--- src/rtl/jk_arb_ctrl.sv ---
// Arbiter that time-shares one external master-slave JK flip-flop among NREQ requesters.
// Round-robin by default; define JK_ARB_FIXED_PRIO_EN for fixed lowest-index-first priority.
module jk_arb_ctrl #(
    parameter int NREQ       = 4,
    parameter int SETTLE_CYC = 2
) (
    input  logic                clk,
    input  logic                rst_n,
    input  logic [NREQ-1:0]     req,
    input  logic [2*NREQ-1:0]   cmd,
    output logic [NREQ-1:0]     gnt,
    output logic [NREQ-1:0]     ack,
    output logic                rdata,
    output logic                jj,
    output logic                kk,
    output logic                ff_clk,
    input  logic                qq,
    input  logic                qqbar,
    output logic                busy,
    output logic                err
);

    localparam int IW = (NREQ > 1) ? $clog2(NREQ) : 1;
    localparam logic [3:0] SETTLE_LAST = 4'(SETTLE_CYC - 1);

    typedef enum logic [1:0] {
        IDLE   = 2'd0,
        DRIVE  = 2'd1,
        SETTLE = 2'd2,
        DONE   = 2'd3
    } state_t;

    state_t            r_state;
    state_t            w_state_next;
    logic [NREQ-1:0]   r_gnt;
    logic [NREQ-1:0]   w_gnt_next;
    logic [NREQ-1:0]   r_ack;
    logic [NREQ-1:0]   w_ack_next;
    logic              r_rdata;
    logic              w_rdata_next;
    logic              r_jj;
    logic              w_jj_next;
    logic              r_kk;
    logic              w_kk_next;
    logic              r_ff_clk;
    logic              w_ff_clk_next;
    logic              r_busy;
    logic              w_busy_next;
    logic              r_err;
    logic              w_err_next;
    logic [3:0]        r_cnt;
    logic [3:0]        w_cnt_next;

    logic              w_found;
    logic [IW-1:0]     w_win_idx;
    logic [IW-1:0]     w_cand;
    logic [NREQ-1:0]   w_win_oh;
    logic [NREQ-1:0]   w_j_vec;
    logic [NREQ-1:0]   w_k_vec;
    logic              w_win_j;
    logic              w_win_k;

`ifndef JK_ARB_FIXED_PRIO_EN
    logic [IW-1:0]     r_ptr;
    logic [IW-1:0]     w_ptr_next;
    logic [IW-1:0]     w_ptr_adv;
    logic [IW:0]       w_sum;
    logic [IW:0]       w_adv;
`endif

    // Winner search: walk requesters starting from the pointer (or index 0), first hit wins.
    always_comb begin
        w_found   = 1'b0;
        w_win_idx = '0;
        w_cand    = '0;
`ifndef JK_ARB_FIXED_PRIO_EN
        w_sum     = '0;
        w_adv     = '0;
        w_ptr_adv = '0;
`endif
        for (int off = 0; off < NREQ; off++) begin
`ifdef JK_ARB_FIXED_PRIO_EN
            w_cand = IW'(off);
`else
            w_sum = {1'b0, r_ptr} + (IW+1)'(off);
            if (w_sum >= (IW+1)'(NREQ)) begin
                w_sum = w_sum - (IW+1)'(NREQ);
            end
            w_cand = w_sum[IW-1:0];
`endif
            if (!w_found && req[w_cand]) begin
                w_found   = 1'b1;
                w_win_idx = w_cand;
            end
        end
`ifndef JK_ARB_FIXED_PRIO_EN
        w_adv = {1'b0, w_win_idx} + (IW+1)'(1);
        if (w_adv >= (IW+1)'(NREQ)) begin
            w_adv = '0;
        end
        w_ptr_adv = w_adv[IW-1:0];
`endif
    end

    // One-hot winner decode and AND-OR selection of the winner's {j,k}.
    genvar gi;
    generate
        for (gi = 0; gi < NREQ; gi++) begin : g_dec
            assign w_win_oh[gi] = (w_win_idx == IW'(gi));
            assign w_j_vec[gi]  = cmd[2*gi+1];
            assign w_k_vec[gi]  = cmd[2*gi];
        end
    endgenerate

    assign w_win_j = |(w_win_oh & w_j_vec);
    assign w_win_k = |(w_win_oh & w_k_vec);

    always_comb begin
        w_state_next  = r_state;
        w_gnt_next    = r_gnt;
        w_ack_next    = '0;
        w_rdata_next  = r_rdata;
        w_jj_next     = r_jj;
        w_kk_next     = r_kk;
        w_ff_clk_next = 1'b0;
        w_err_next    = r_err;
        w_cnt_next    = r_cnt;
`ifndef JK_ARB_FIXED_PRIO_EN
        w_ptr_next    = r_ptr;
`endif
        case (r_state)
            IDLE: begin
                w_gnt_next = '0;
                w_jj_next  = 1'b0;
                w_kk_next  = 1'b0;
                if (w_found) begin
                    w_state_next  = DRIVE;
                    w_gnt_next    = w_win_oh;
                    w_jj_next     = w_win_j;
                    w_kk_next     = w_win_k;
                    w_ff_clk_next = 1'b1;
`ifndef JK_ARB_FIXED_PRIO_EN
                    w_ptr_next    = w_ptr_adv;
`endif
                end
            end
            DRIVE: begin
                w_state_next = SETTLE;
                w_cnt_next   = '0;
            end
            SETTLE: begin
                if (r_cnt == SETTLE_LAST) begin
                    // q is sampled on the edge entering DONE so rdata lines up with ack.
                    w_state_next = DONE;
                    w_rdata_next = qq;
                    w_ack_next   = r_gnt;
                    if (qq == qqbar) begin
                        w_err_next = 1'b1;
                    end
                end else begin
                    w_cnt_next = r_cnt + 4'd1;
                end
            end
            DONE: begin
                w_state_next = IDLE;
                w_gnt_next   = '0;
                w_jj_next    = 1'b0;
                w_kk_next    = 1'b0;
            end
            default: begin
                w_state_next = IDLE;
                w_gnt_next   = '0;
            end
        endcase
        w_busy_next = (w_state_next != IDLE);
    end

    always_ff @(posedge clk or negedge rst_n) begin
        if (!rst_n) begin
            r_state  <= IDLE;
            r_gnt    <= '0;
            r_ack    <= '0;
            r_rdata  <= 1'b0;
            r_jj     <= 1'b0;
            r_kk     <= 1'b0;
            r_ff_clk <= 1'b0;
            r_busy   <= 1'b0;
            r_err    <= 1'b0;
            r_cnt    <= '0;
        end else begin
            r_state  <= w_state_next;
            r_gnt    <= w_gnt_next;
            r_ack    <= w_ack_next;
            r_rdata  <= w_rdata_next;
            r_jj     <= w_jj_next;
            r_kk     <= w_kk_next;
            r_ff_clk <= w_ff_clk_next;
            r_busy   <= w_busy_next;
            r_err    <= w_err_next;
            r_cnt    <= w_cnt_next;
        end
    end

`ifndef JK_ARB_FIXED_PRIO_EN
    always_ff @(posedge clk or negedge rst_n) begin
        if (!rst_n) begin
            r_ptr <= '0;
        end else begin
            r_ptr <= w_ptr_next;
        end
    end
`endif

    assign gnt    = r_gnt;
    assign ack    = r_ack;
    assign rdata  = r_rdata;
    assign jj     = r_jj;
    assign kk     = r_kk;
    assign ff_clk = r_ff_clk;
    assign busy   = r_busy;
    assign err    = r_err;

endmodule

--- config.mk ---
export PLATFORM = ihp-sg13g2
export DESIGN_NAME = jk_arb_ctrl
export DESIGN_NICKNAME = d
export VERILOG_FILES = /design/src/rtl/jk_arb_ctrl.sv
export SDC_FILE = /design/constraint.sdc
export NUM_CORES = 1
export LEC_CHECK = 0
export BUFFER_PORTS_ARGS = -buffer_cell sg13g2_buf_2
export CAP_MARGIN = 0
export CORE_MARGIN = 35
export CORE_UTILIZATION = 37
export CTS_CLUSTER_DIAMETER = 100
export CTS_CLUSTER_SIZE = 5
export DETAILED_ROUTE_END_ITERATION = 10
export HOLD_SLACK_MARGIN = 0.06
export PLACE_DENSITY = 0.69
export SYNTH_ARGS = -nofsm -noshare
export SYNTH_HDL_FRONTEND = slang
export SYNTH_SLANG_ARGS = --single-unit
--- constraint.sdc ---
create_clock -name clk -period 1.1 [get_ports clk]
set_input_delay 0.22 -clock clk [delete_from_list [all_inputs] [get_ports clk]]
set_output_delay 0.22 -clock clk [all_outputs]
set_load 0.01 [all_outputs]
--- ihp-sg13g2_excerpts/config.mk ---
# Excerpt of ihp-sg13g2/config.mk
# A value set with ?= is a default, which the design's own settings replace.
export DONT_USE_CELLS += \
sg13g2_lgcp_1 \
sg13g2_sighold \
sg13g2_slgcp_1 \
sg13g2_dfrbp_2
export MIN_ROUTING_LAYER    ?= Metal2
export MAX_ROUTING_LAYER    ?= Metal5
--- ihp-sg13g2_excerpts/tech.lef ---
# Excerpt of ihp-sg13g2/lef/sg13g2_tech.lef
LAYER Metal1
  TYPE ROUTING ;
  DIRECTION HORIZONTAL ;
  PITCH 0.42 ;
  WIDTH 0.16 ;
END Metal1
LAYER Metal2
  TYPE ROUTING ;
  DIRECTION VERTICAL ;
  PITCH 0.48 ;
  WIDTH 0.20 ;
END Metal2
LAYER Metal3
  TYPE ROUTING ;
  DIRECTION HORIZONTAL ;
  PITCH 0.42 ;
  WIDTH 0.20 ;
END Metal3
LAYER Metal4
  TYPE ROUTING ;
  DIRECTION VERTICAL ;
  PITCH 0.48 ;
  WIDTH 0.20 ;
END Metal4
LAYER Metal5
  TYPE ROUTING ;
  DIRECTION HORIZONTAL ;
  PITCH 0.42 ;
  WIDTH 0.20 ;
END Metal5
# Excerpt of ihp-sg13g2/lef/sg13g2_stdcell.lef
SITE CoreSite
  CLASS CORE ;
  SIZE 0.48 BY 3.78 ;
END CoreSite
--- ihp-sg13g2_excerpts/setRC.tcl ---
# Excerpt of ihp-sg13g2/setRC.tcl
# kohm/um and pF/um, for estimates until the routed wires are extracted.
set_layer_rc -layer Metal2 -resistance 2.53519E-03 -capacitance 1.69121E-04
set_layer_rc -layer Metal3 -resistance 1.54329E-03 -capacitance 1.82832E-04
set_layer_rc -layer Metal4 -resistance 6.31424E-04 -capacitance 1.66454E-04
set_layer_rc -layer Metal5 -resistance 6.84051E-04 -capacitance 8.57431E-05
set_wire_rc -signal -resistance 2.07259E-03 -capacitance 1.73072E-04
set_wire_rc -clock -resistance 2.48603E-03 -capacitance 1.44812E-04
--- ihp-sg13g2_excerpts/cells.lib ---
/* An excerpt, not the whole library; the values are those that the flow read. It holds, for a
   selection of cell families, the type with the most instances after synthesis. It also covers part
   of the worst setup path after layout. Delay tables are given for some arcs of that path, cut to
   the rows and columns near its slews and loads. Where several tables fit an arc's edges, the
   slowest sets its delay; tables that set no delay on this path are left out. Other cells,
   attributes and tables are omitted. */
/* ihp-sg13g2/lib/sg13g2_stdcell_typ_1p20V_25C.lib */
library (sg13g2_stdcell_typ_1p20V_25C) {
  delay_model : table_lookup;
  capacitive_load_unit (1,pf);
  leakage_power_unit : "1pW";
  time_unit : "1ns";
  voltage_unit : "1V";
  nom_temperature : 25;
  nom_voltage : 1.2;
  operating_conditions (sg13g2_stdcell_typ_1p20V_25C) {
    process : 1;
    temperature : 25;
    voltage : 1.2;
  }
  lu_table_template (TIMING_DELAY_7x7ds1) {
    variable_1 : input_net_transition;
    variable_2 : total_output_net_capacitance;
  }
  cell (sg13g2_a21oi_1) {
    area : 9.072;
    cell_leakage_power : 114.477;
    pin (Y) {
      direction : "output";
      function : "!((A1*A2)+B1)";
    }
    pin (A1) {
      direction : "input";
      capacitance : 0.00301392;
    }
    pin (A2) {
      direction : "input";
      capacitance : 0.00304949;
    }
    pin (B1) {
      direction : "input";
      capacitance : 0.00287829;
    }
  }
  cell (sg13g2_buf_2) {
    area : 9.072;
    pin (X) {
      direction : "output";
      function : "A";
      timing () {
        related_pin : "A";
        timing_sense : positive_unate;
        timing_type : combinational;
        cell_rise (TIMING_DELAY_7x7ds1) {
          index_1 ("0.174, 0.3294, 0.6408");
          index_2 ("0.001, 0.0468");
          values ( \
            "0.117733, 0.190429", \
            "0.152792, 0.229717", \
            "0.200937, 0.287749" \
          );
        }
      }
    }
    pin (A) {
      direction : "input";
      capacitance : 0.00261926;
    }
  }
  cell (sg13g2_dfrbpq_1) {
    area : 48.9888;
    cell_leakage_power : 510.516;
    pin (Q) {
      direction : "output";
      function : "IQ";
      timing () {
        related_pin : "CLK";
        timing_sense : non_unate;
        timing_type : rising_edge;
        cell_fall (TIMING_DELAY_7x7ds1) {
          index_1 ("0.0186, 0.0966, 0.174");
          index_2 ("0.001, 0.0234");
          values ( \
            "0.154285, 0.209118", \
            "0.191894, 0.246853", \
            "0.217177, 0.272107" \
          );
        }
      }
    }
    pin (CLK) {
      direction : "input";
      capacitance : 0.00276968;
    }
    pin (D) {
      direction : "input";
      capacitance : 0.00141962;
    }
    pin (RESET_B) {
      direction : "input";
      capacitance : 0.00508666;
    }
    ff (IQ,IQN) {
      clear : "RESET_B'";
      clocked_on : "CLK";
      next_state : "D";
    }
  }
  cell (sg13g2_mux2_1) {
    area : 18.144;
    pin (X) {
      direction : "output";
      function : "(!S*A0)+(S*A1)";
      timing () {
        related_pin : "S";
        timing_sense : negative_unate;
        timing_type : combinational;
        when : "(A0 * !A1)";
        cell_fall (TIMING_DELAY_7x7ds1) {
          index_1 ("0.0186, 0.0966, 0.174");
          index_2 ("0.001, 0.0234, 0.039");
          values ( \
            "0.138607, 0.204684, 0.240811", \
            "0.171992, 0.237997, 0.274246", \
            "0.193266, 0.259153, 0.295551" \
          );
        }
      }
    }
    pin (A0) {
      direction : "input";
      capacitance : 0.00278055;
    }
    pin (A1) {
      direction : "input";
      capacitance : 0.00288461;
    }
    pin (S) {
      direction : "input";
      capacitance : 0.00505031;
    }
  }
  cell (sg13g2_nand3_1) {
    area : 9.072;
    cell_leakage_power : 87.1848;
    pin (Y) {
      direction : "output";
      function : "!(A*B*C)";
    }
    pin (A) {
      direction : "input";
      capacitance : 0.00287977;
    }
    pin (B) {
      direction : "input";
      capacitance : 0.00300949;
    }
    pin (C) {
      direction : "input";
      capacitance : 0.00297917;
    }
  }
  cell (sg13g2_nor4_2) {
    area : 21.7728;
    pin (Y) {
      direction : "output";
      function : "!(A+B+C+D)";
      timing () {
        related_pin : "C";
        timing_sense : negative_unate;
        timing_type : combinational;
        cell_rise (TIMING_DELAY_7x7ds1) {
          index_1 ("0.0186, 0.0966");
          index_2 ("0.001, 0.0468");
          values ( \
            "0.0914896, 0.366506", \
            "0.115165, 0.392629" \
          );
        }
      }
    }
    pin (A) {
      direction : "input";
      capacitance : 0.00575888;
    }
    pin (B) {
      direction : "input";
      capacitance : 0.00571716;
    }
    pin (C) {
      direction : "input";
      capacitance : 0.00567206;
    }
    pin (D) {
      direction : "input";
      capacitance : 0.00553397;
    }
  }
  cell (sg13g2_or2_1) {
    area : 9.072;
    pin (X) {
      direction : "output";
      function : "(A+B)";
      timing () {
        related_pin : "B";
        timing_sense : positive_unate;
        timing_type : combinational;
        cell_fall (TIMING_DELAY_7x7ds1) {
          index_1 ("0.0186, 0.0966");
          index_2 ("0.001, 0.0234");
          values ( \
            "0.0860163, 0.150795", \
            "0.117977, 0.183621" \
          );
        }
      }
    }
    pin (A) {
      direction : "input";
      capacitance : 0.00246875;
    }
    pin (B) {
      direction : "input";
      capacitance : 0.00229712;
    }
  }
}
# --- Cells and area after synthesis, for the excerpt's cell types ---
synth_cells_by_type:
  columns: ["cell_type", "n", "area_um2"]
  rows:
  - ["dfrbpq_1", 22, 1077.8]
  - ["nand3_1", 10, 90.7]
  - ["a21oi_1", 8, 72.6]
  - ["or2_1", 7, 63.5]
  - ["mux2_1", 2, 36.3]
  - ["nor4_2", 1, 21.8]
  - ["buf_2", 1, 9.1]
  - ["types not in the excerpt (21)", 73, 736.5]
  - ["total", 124, 2108.2]

# --- Worst setup path after layout, arc by arc ---
# With extracted wires. A load is pins plus wire; the timer also models wire resistance, so a delay can differ from the table's value at that load.
layout_launch:
  path_kind: "register -> register"
  launch_clock_arrival_ns: 0.1908
layout_path_arcs:
  columns: ["cell_type", "arc", "edge_in_out", "input_wire_delay_ns", "input_transition_ns", "fanout", "load_cap_pF", "arc_delay_ns"]
  rows:
  - ["dfrbpq_1", "CLK -> Q", "rise -> fall", 0.0000, 0.0456, 6, 0.0228, 0.2205]
  - ["or2_1", "B -> X", "fall -> fall", 0.0001, 0.0767, 2, 0.0099, 0.1358]
  - ["nor4_2", "C -> Y", "fall -> rise", 0.0000, 0.0474, 4, 0.0200, 0.2143]
  - ["buf_2", "A -> X", "rise -> rise", 0.0003, 0.2210, 6, 0.0265, 0.1693]
  - ["mux2_1", "S -> X", "rise -> fall", 0.0003, 0.0685, 1, 0.0028, 0.1652]
layout_capture:
  t_arrival_ns: 1.0966
  t_required_ns: 1.1726
  path_slack_ns: 0.0760

==> flow_metrics.py <==
metrics = {
    "outcome": {
        "status": "completed",
    },
    "sta": {
        "period_share_pct": 93.1,
        "drv_slew": 0,
        "drv_fanout": 0,
        "tightest_slew_ns": 0.221,
        "hold_viol_final": 0,
        "fin_crit_ns": 1.02,
        "clock_skew_ns": 0.00584,
        "holdWs_ns": 0.239,
        "setup_violations": 0,
        "setup_ws_ns": 0.0760,
        "final.setup.tns_ns": 0,
        "max_freq_mhz": 977,
        "rsz0062_at_grt": "no",
        "maxSlewHeadroom_pct": 91.2,
    },
    "clock_network": {
        "path_clk_slew_ns": 0.05,
        "cts_max_level": 2,
        "cts_buffers": 5,
        "cts_hold_buf": 0,
        "cts_tree": "built",
        "clock_sinks": 22,
        "clockBufferDepth": 2,
        "clk_latency_ns": 0.19,
        "root_buffer": "buf_4",
    },
    "critical_path": {
        "start_kind": "flip-flop",
        "path_class": "flip-flop to flip-flop",
        "worstPathMaxFanout": 6,
        "required_ns": 1.17,
        "end_kind": "flip-flop",
        "arrival_ns": 1.10,
    },
    "drt": {
        "routed_wl_um": 4410,
        "drtPass1Iterations": 4,
        "drtIter0Drc": 58,
        "via_per_inst": 6.15,
        "ant_nets": 0,
        "routedWlPerCell_um": 25.8,
        "drc": 0,
        "num_vias": 1051,
    },
    "job": {
        "drv_cap": 0,
    },
    "floorplanning": {
        "dieWidth_um": 145,
        "tapCellCount": 0,
        "dieArea_um2": 21200,
        "core_area_um2": 5410,
        "pin_count": 30,
        "die_h_um": 145,
        "rows": 19,
        "initial_utilization_pct": 39.0,
    },
    "global_route": {
        "grt_pass1_wl_um": 6700,
        "grt_use_total_pct": 2.84,
        "grt_pass1_vias": 1076,
        "overflow": 0,
        "grt_max_degree": 9,
        "antenna_found_initial": 0,
    },
    "placed_design": {
        "pre_cts_slack_ns": 0.00766,
        "hpwl_um": 3690,
        "place_congestion": 0.564,
        "io_buffers": 29,
    },
    "synth": {
        "syn_area_um2": 2110,
        "synth_comb_area_leader": "simple AND/OR/NAND/NOR gates",
        "syn-num-nets": 140,
        "synthSimpleGateAreaFrac_pct": 27.8,
        "synthCells": 124,
        "synth-seq-area-share_pct": 51.1,
        "ys.warnings.count": 1,
        "yosys_register_bits": 22,
        "syn_avg_cell_area_um2": 17.0,
        "netlist-cell-type-count": 28,
        "synth_xor_area_share_pct": 2.07,
        "synthMuxAreaShare_pct": 1.72,
        "synth_compound_area_share_pct": 12.4,
    },
    "final_layout": {
        "area_growth_syn_to_layout_pct": 19.2,
        "fin_util_pct": 46.4,
        "diodes": 0,
        "nFillCells": 348,
        "drive_gt1_share_pct": 23.4,
        "nNetsFinal": 187,
    },
    "pwr": {
        "fin_total_pwr_uw": 2990,
        "peakVddDrop_uv": 3260,
        "power.leakage_uw": 0.189,
        "power_density_nw_per_um2": 1190,
    },
    "min_path": {
        "hold_path.class": "input pin to flip-flop",
    },
}
==> critical path: stages (launching register included) <==
cell and delay [ns]:
dfrbpq_1 0.22, or2_1 0.14, nor4_2 0.21, buf_2 0.17, mux2_1 0.17
==> cell usage after synthesis <==
library cell / n / area (um^2)
buf_2: 1 / 9.07
nor4_1: 2 / 21.8
and2_1: 4 / 36.3
nand2_1: 10 / 72.6
nand3_1: 10 / 90.7
o21ai_1: 7 / 63.5
buf_1: 2 / 14.5
xnor2_1: 2 / 29.0
a21oi_1: 8 / 72.6
buf_8: 2 / 47.2
mux2_1: 2 / 36.3
a21o_1: 5 / 63.5
and4_1: 2 / 29.0
nand2b_1: 4 / 36.3
nand3b_1: 4 / 50.8
and3_1: 1 / 12.7
nor2_1: 3 / 21.8
nor2b_1: 2 / 18.1
nor3_1: 5 / 45.4
a21oi_2: 1 / 14.5
a221oi_1: 1 / 14.5
nor4_2: 1 / 21.8
xor2_1: 1 / 14.5
or2_1: 7 / 63.5
dfrbpq_1: 22 / 1080
nand4_1: 6 / 65.3
inv_1: 6 / 32.7
a22oi_1: 3 / 32.5
==> per-stage QoR <==
stage                     instances  area [um^2]
after floorplan                 124         2110
after global placement          164         2420
after detailed placement        164         2420
after CTS                       171         2500
after global routing            171         2510
final                           171         2510
==> kinds of logic (layout without fill, tap and decap cells) <==
| logic type | Yosys count | in the layout |
|---|---|---|
| AO/OA/AOI/OAI | 25 | 25 |
| XOR/XNOR | 3 | 3 |
| buffers and inverters | 11 | 58 |
| flip-flops | 22 | 22 |
| multiplexers | 2 | 2 |
| AND/OR/NAND/NOR | 61 | 61 |
==> registers in the layout, summed over array words and instances, names as in the netlist <==
register and count:
ack 4, gnt 4, r_cnt 4, r_ptr 2, r_state 2, busy 1
err 1, ff_clk 1, jj 1, kk 1, rdata 1
==> final timing paths <==
path / cells after the start / slack [ns] / start / end
worst max-delay path: 4 / 0.08 / r_cnt[1] / rdata
worst min-delay path: 3 / 0.24 / cmd[1] / jj
worst max register to register: 4 / 0.08 / r_cnt[1] / rdata
worst min register to register: 1 / 0.29 / err / err
max in group asynchronous: 2 / 0.57 / rst_n / ff_clk
min in group asynchronous: 1 / 0.26 / rst_n / gnt[3]
==> layer usage <==
| metal | share of wire (%) | routed length, um | vias up | global-route usage (%) |
|---|---|---|---|---|
| Metal5 | 0 | 0 | - | 0 |
| Metal4 | 1.3 | 57 | 0 | 0 |
| Metal3 | 48 | 2110 | 14 | 5.09 |
| Metal2 | 51 | 2240 | 484 | 6.37 |
| Metal1 | - | - | 553 | - |
==> what timing repair did <==
action	in CTS	in global routing
endpoints found under the setup margin	0	6
setup buffers	0	1
gates resized for setup	0	1
==> area by class of cell <==
class	instances	area, um^2	area share, %
Timing Repair Buffer	45	390	15.5
Clock buffer	5	72.6	2.89
Inverter	6	32.7	1.30
Clock inverter	2	10.9	0.433
Sequential cell	22	1080	43.0
Multi-Input combinational cell	91	927	36.9
==> report_power, final <==
group,internal (uW),total [uW],switching [uW]
sequential,1500,1650,146
combinational,458,997,538
clock,173,345,172
==> cells in the final DEF (no fill, tap or decap), drive strengths merged <==
master  Yosys  final
xor2        1      1
nand2b      4      4
nand3      10     10
inv         6      8
nand2      10     10
xnor2       2      2
nor2b       2      2
a21oi       9      9
mux2        2      2
a22oi       3      3
and4        2      2
nand3b      4      4
a21o        5      5
nor3        5      5
nor4        3      3
and3        1      1
or2         7      7
a221oi      1      1
and2        4      4
nor2        3      3
o21ai       7      7
nand4       6      6
dfrbpq     22     22
buf         5     50
Note: power is estimated with default switching activity, not from simulation.
